--- src/rtl/fifo_wr_arbiter.sv ---
// ---------------------------------------------------------------------------
// fifo_wr_arbiter
//
// Shares the single write port of an asynchronous FIFO among NUM_REQ
// requesters in the write-clock domain. Requesters get the port round-robin,
// in bursts of up to MAX_BURST beats. Every beat is gated on wr_full, so the
// FIFO cannot overflow. A saturating counter records the accepted beats.
//
// Ports
//   wr_clk      in   FIFO write-domain clock; all logic is rising-edge
//   reset       in   synchronous active-low reset
//   req_en      in   [NUM_REQ]        per-requester enable; 0 = never granted
//   req_valid   in   [NUM_REQ]        requester i presents a beat
//   req_data    in   [NUM_REQ*WIDTH]  slice i = bits [i*WIDTH +: WIDTH]
//   req_ready   out  [NUM_REQ]        beat i accepted when valid & ready
//   wr_full     in   FIFO full flag
//   fifo_wr_en  out  write strobe to the FIFO
//   fifo_data   out  [WIDTH]          data to the FIFO
//   grant       out  [NUM_REQ]        one-hot owner; zero when there is no owner
//   busy        out  high while an owner holds the port
//   wr_count    out  [16]             accepted-beat count, saturates at 16'hFFFF
// ---------------------------------------------------------------------------
module fifo_wr_arbiter #(
    parameter int WIDTH     = 8,
    parameter int NUM_REQ   = 4,
    parameter int MAX_BURST = 4
) (
    input  logic                       wr_clk,
    input  logic                       reset,
    input  logic [NUM_REQ-1:0]         req_en,
    input  logic [NUM_REQ-1:0]         req_valid,
    input  logic [NUM_REQ*WIDTH-1:0]   req_data,
    output logic [NUM_REQ-1:0]         req_ready,
    input  logic                       wr_full,
    output logic                       fifo_wr_en,
    output logic [WIDTH-1:0]           fifo_data,
    output logic [NUM_REQ-1:0]         grant,
    output logic                       busy,
    output logic [15:0]                wr_count
);

    localparam int IDX_W = $clog2(NUM_REQ);
    localparam int CNT_W = (MAX_BURST > 1) ? $clog2(MAX_BURST) : 1;
    localparam logic [IDX_W-1:0] LAST_IDX  = IDX_W'(NUM_REQ - 1);
    localparam logic [CNT_W-1:0] BEAT_LAST = CNT_W'(MAX_BURST - 1);

    typedef enum logic {
        ST_IDLE,
        ST_OWN
    } state_e;

    state_e           state_q,      state_d;
    logic [IDX_W-1:0] owner_q,      owner_d;
    logic [IDX_W-1:0] last_owner_q, last_owner_d;
    logic [CNT_W-1:0] beat_cnt_q,   beat_cnt_d;
    logic [15:0]      wr_count_q,   wr_count_d;

    // ------------------------------------------------------------------
    // Round-robin pick: the first candidate after last_owner, wrapping.
    // ------------------------------------------------------------------
    logic [NUM_REQ-1:0] cand;
    logic               pick_found;
    logic [IDX_W-1:0]   pick_idx;
    logic [IDX_W:0]     scan_idx;

    always_comb begin
        // NOTE: every signal written here gets a default first; a path that
        // leaves one unassigned would infer a latch.
        cand       = req_valid & req_en;
        pick_found = 1'b0;
        pick_idx   = '0;
        scan_idx   = '0;
        for (int i = 0; i < NUM_REQ; i++) begin
            // last_owner + 1 + i stays below 2*NUM_REQ, so one subtraction wraps it.
            scan_idx = {1'b0, last_owner_q} + (IDX_W+1)'(i + 1);
            if (scan_idx >= (IDX_W+1)'(NUM_REQ)) begin
                scan_idx = scan_idx - (IDX_W+1)'(NUM_REQ);
            end
            if (!pick_found && cand[scan_idx[IDX_W-1:0]]) begin
                pick_found = 1'b1;
                pick_idx   = scan_idx[IDX_W-1:0];
            end
        end
    end

    // ------------------------------------------------------------------
    // Owner-side datapath. It is combinational from the registered owner,
    // so the strobe follows wr_full with no added latency.
    // ------------------------------------------------------------------
    logic               in_own;
    logic [NUM_REQ-1:0] owner_onehot;
    logic               own_valid;
    logic               own_en;
    logic               own_ready;
    logic               accept;

    assign in_own       = (state_q == ST_OWN);
    assign owner_onehot = {{(NUM_REQ-1){1'b0}}, 1'b1} << owner_q;
    assign own_valid    = req_valid[owner_q];
    assign own_en       = req_en[owner_q];
    // An asserted reset withdraws ready at once, so no beat is taken on the
    // edge that clears ownership.
    assign own_ready    = in_own & own_en & ~wr_full & reset;
    assign accept       = own_ready & own_valid;

    assign grant      = in_own ? owner_onehot : '0;
    assign busy       = in_own;
    assign req_ready  = own_ready ? owner_onehot : '0;
    assign fifo_wr_en = accept;
    assign fifo_data  = in_own ? req_data[owner_q*WIDTH +: WIDTH] : '0;
    assign wr_count   = wr_count_q;

    // ------------------------------------------------------------------
    // Next-state logic
    // ------------------------------------------------------------------
    always_comb begin
        state_d      = state_q;
        owner_d      = owner_q;
        last_owner_d = last_owner_q;
        beat_cnt_d   = beat_cnt_q;
        wr_count_d   = wr_count_q;

        case (state_q)
            ST_IDLE: begin
                // Arbitration bubble: no beat is accepted in this state.
                if (pick_found) begin
                    owner_d    = pick_idx;
                    beat_cnt_d = '0;
                    state_d    = ST_OWN;
                end
            end

            ST_OWN: begin
                if (accept) begin
                    if (wr_count_q != 16'hFFFF) begin
                        wr_count_d = wr_count_q + 16'd1;
                    end
                    if (beat_cnt_q == BEAT_LAST) begin
                        last_owner_d = owner_q;
                        state_d      = ST_IDLE;
                    end else begin
                        beat_cnt_d = beat_cnt_q + CNT_W'(1);
                    end
                end else if (!own_valid || !own_en) begin
                    // The owner stopped early, so its burst is truncated.
                    last_owner_d = owner_q;
                    state_d      = ST_IDLE;
                end
                // valid, enabled and full: hold. A full FIFO never forces
                // the port to rotate.
            end

            default: state_d = ST_IDLE;
        endcase
    end

    // ------------------------------------------------------------------
    // State registers
    // ------------------------------------------------------------------
    always_ff @(posedge wr_clk) begin
        // NOTE: sequential state uses non-blocking assignments, so every
        // register samples its pre-edge inputs regardless of statement order.
        if (!reset) begin
            state_q      <= ST_IDLE;
            owner_q      <= '0;
            last_owner_q <= LAST_IDX;
            beat_cnt_q   <= '0;
            wr_count_q   <= '0;
        end else begin
            state_q      <= state_d;
            owner_q      <= owner_d;
            last_owner_q <= last_owner_d;
            beat_cnt_q   <= beat_cnt_d;
            wr_count_q   <= wr_count_d;
        end
    end

endmodule

--- config.mk ---
export PLATFORM = ihp-sg13g2
export DESIGN_NAME = fifo_wr_arbiter
export DESIGN_NICKNAME = d
export VERILOG_FILES = /design/src/rtl/fifo_wr_arbiter.sv
export SDC_FILE = /design/constraint.sdc
export NUM_CORES = 1
export LEC_CHECK = 0
export ABC_AREA = 1
export CAP_MARGIN = 10
export CELL_PAD_IN_SITES_DETAIL_PLACEMENT = 0
export CELL_PAD_IN_SITES_GLOBAL_PLACEMENT = 2
export CORE_MARGIN = 20
export CORE_UTILIZATION = 39
export DETAILED_ROUTE_END_ITERATION = 12
export DONT_BUFFER_PORTS = 1
export MAX_ROUTING_LAYER = Metal4
export PLACE_DENSITY = 0.83
export SLEW_MARGIN = 25
export SYNTH_ARGS = -nofsm -noshare
export SYNTH_HDL_FRONTEND = slang
export SYNTH_SLANG_ARGS = --single-unit
--- constraint.sdc ---
create_clock -name wr_clk -period 2.5 [get_ports wr_clk]
set_input_delay 0.5 -clock wr_clk [delete_from_list [all_inputs] [get_ports wr_clk]]
set_output_delay 0.5 -clock wr_clk [all_outputs]
set_load 0.02 [all_outputs]
==> metrics.md <==
| Metric | Value |
|---|---|
| Kind of critical path | `flip-flop to output port` |
| Crit path largest cell delay | `0.23 ns` |
| FMAX | `505 MHz` |
| Largest net degree at the start of global routing | `15` |
| Final Setup Violations | `0` |
| Die height | `128 um` |
| Fin util | `44.7%` |
| Crit path cell chain | `nor2_1 > buf_1 > a22oi_1 > nand2_1 > nand2_1 > inv_4 > buf_1` |
| Num CTS Buffers | `5` |
| Switching power | `0.000330 W` |
| XOR/XNOR Fraction of Synth Area | `2.39%` |
| Worst path required time | `2.00 ns` |
| Flop pwr share | `54.8%` |
| Port Buffers | `0` |
| Clock Skews | `0.00125 ns` |
| Top Ports | `77` |
| P_int | `0.000705 W` |
| Worst skew pair latency | `0.19 ns` |
| Routed WL | `6850 um` |
| DRT iter0 DRCs | `83` |
| Most common cell in the netlist | `nand2_1` |
| Main combinational cell family by area after synthesis | `simple AND/OR/NAND/NOR gates` |
| Pwr Total | `0.00104 W` |
| Post-synthesis sequential area ratio | `37.1%` |
| Post-Synthesis Cells | `237` |
| Hpwl dp | `5810 um` |
| Critical path arrival | `1.48 ns` |
| Post-synthesis mux area share | `0%` |
| Root Buffer Master | `buf_4` |
| Residual DRC | `0` |
| Area of the multi-input gates | `1650 sq um` |
| CTS Buffer Depth | `2` |
| Synthesis-to-layout area growth | `7.52%` |
| Clock power share | `15.4%` |
| Ranking of synthesized cells by area | `dfrbpq_1 (37%), nand2_1 (7.6%), a21oi_1 (7.2%), a22oi_1 (7.1%), nor2_1 (6.0%)` |
| Gr usage total | `7.93%` |
| Path type of the worst min-delay path | `flip-flop to flip-flop` |
| Post-Syn Area | `3040 sq um` |
| Initial core utilization | `41.6%` |
| Max-fanout violation count | `0` |
| Worst-path clk slew | `0.04 ns` |
| Htree depth | `2` |
| CTS tree | `built` |
| Clock Sinks | `23` |
| First-pass GRT wire length | `10400 um` |
| Register area | `1130 sq um` |
| Simple-gate share of the synthesized area | `30.5%` |
| Peak supply drop | `2.04 mV` |
| Routed via count | `1546` |
| Worst slew margin | `89.8%` |
| Top cells by count, synth | `nand2_1 (32), inv_1 (30), nor2_1 (25), a21oi_1 (24), dfrbpq_1 (23)` |
| Die area | `16500 sq um` |
| Postcts setup bufs | `0` |
| Worst Tran Pin Value | `0.256 ns` |
| Fillcell total | `491` |
| Final TNS setup | `0 ns` |
| Slowest CP cell | `dfrbpq_1` |
| Vias/cell | `5.77` |
| Max Fanout on Critical Path | `8` |
| Net Sw Frac | `31.9%` |
| Pins Over Slew Limit | `0` |
| DR WL/cell | `25.6 um` |
| Largest area contributor in the netlist | `dfrbpq_1` |
| RePlAce Congestion | `0.597` |
| WL Metal3 | `3150 um` |
| Top FF cell, synth | `dfrbpq_1` |
| Outcome | `finished, final reports clean` |
| Wl on Metal2 | `3640 um` |
| Initial antenna violation count | `0` |
| CP startpoint kind | `flip-flop` |
| Post-synthesis compound-gate area fraction | `21.4%` |
| RSZ-0062 raised after global routing | `false` |
| Resized Gates After CTS | `0` |
| Antenna-violating nets left | `0` |
| Synthesized area per cell | `12.8 sq um` |
| Tmin final | `1.98 ns` |
| Die span in x | `128 um` |
| Combinational power share | `29.8%` |
| Num rows | `22` |
| P per Cell Area | `317 nW/um^2` |
| Placed instance area | `3190 sq um` |
| FF+latch count, synth | `23` |
| Pleak | `255 nW` |
| Final hold viol count | `0` |
| Syn. warnings | `1` |
| R2r setup slk | `0.61 ns` |
| Tap cells | `0` |
| Synth cell types | `25` |
| Placeable Area | `7300 sq um` |
| Ant diodes | `0` |
| Grt ovf | `0` |
| Crit. End Element | `output port` |
| Design area | `3270 sq um` |
| Hold_ws | `0.314 ns` |
| Vias in the first global route | `1551` |
| Share of layout cells above drive strength 1 | `10.8%` |
| Drt first pass iters | `2` |
| Max Cap Violations | `0` |
| Cts hold-fix bufs | `0` |
| Layout Nets | `312` |
| Post-synth top area share | `37.1%` |
| WL Metal4 | `61 um` |
| Crit share post-route | `79.2%` |
-- power by group through the flow --
stage | sequential, W | combinational [W] | clock (W)
finish | 0.000568 | 0.000309 | 0.000159
global route | 0.000573 | 0.000357 | 0.000180
CTS | 0.000569 | 0.000311 | 0.000164
detailed placement | 0.000576 | 0.000310 | 0
global placement | 0.000577 | 0.000312 | 0
floorplan | 0.000567 | 0.000249 | 0
-- routing by layer --
layer   track usage (%)  part of all wire (%)
Metal2             14.8                    53
Metal3             8.71                    46
Metal4                0                  0.89
Metal5                -                     0
-- per-stage QoR --
stage,std cells,worst slack (ns)
after floorplan,259,0.980
after global placement,262,0.594
after detailed placement,262,0.586
after CTS,268,0.478
after global routing,268,0.328
final,268,0.520
-- cell usage in the layout (no fill, tap or decap), types with 5 or more instances in the layout --
cell and n:
xnor2_1 5, dfrbpq_1 23, nor3_1 6, nand2_1 32, inv_1 31, a21oi_1 24, buf_4 5, buf_1 10
a22oi_1 20, nor2_1 25, nand3_1 16, o21ai_1 11, a21oi_2 7, tiehi 23, nand2_2 8
-- flip-flops by register name, indices dropped and copies added (netlist names) --
| signal | flops |
|---|---|
| wr_count | 16 |
| owner_q | 2 |
| beat_cnt_q | 2 |
| last_owner_q | 2 |
| busy | 1 |
-- final timing paths --
kind,startpoint,cells after the start,end
worst max-delay path,owner_q[0],7,fifo_wr_en
worst min-delay path,beat_cnt_q[1],2,beat_cnt_q[1]
worst max register to register,wr_count[0],12,wr_count[7]
worst min register to register,beat_cnt_q[1],2,beat_cnt_q[1]
-- logic make-up after synthesis --
| family | after synthesis |
|---|---|
| AND/OR/NAND/NOR | 107 |
| XOR/XNOR | 5 |
| flip-flops | 23 |
| AO/OA/AOI/OAI | 63 |
| buffers and inverters | 38 |
| other | 1 |
-- final cells by class --
cell class	instances	share of cell area (%)
Sequential cell	23	34.5
Timing Repair Buffer	10	2.22
Inverter	31	5.33
Clock inverter	1	0.167
Tie cell	23	5.11
Clock buffer	5	2.22
Multi-Input combinational cell	175	50.5
-- worst max-delay path, delay by kind of cell, from the launching register on --
family | cells | cell delay (ns)
DFF | 1 | 0.23
buffers and inverters | 3 | 0.45
AOI/OAI and AO/OA | 1 | 0.10
and+or+nand+nor | 3 | 0.51
(Power assumes the default switching activity.)
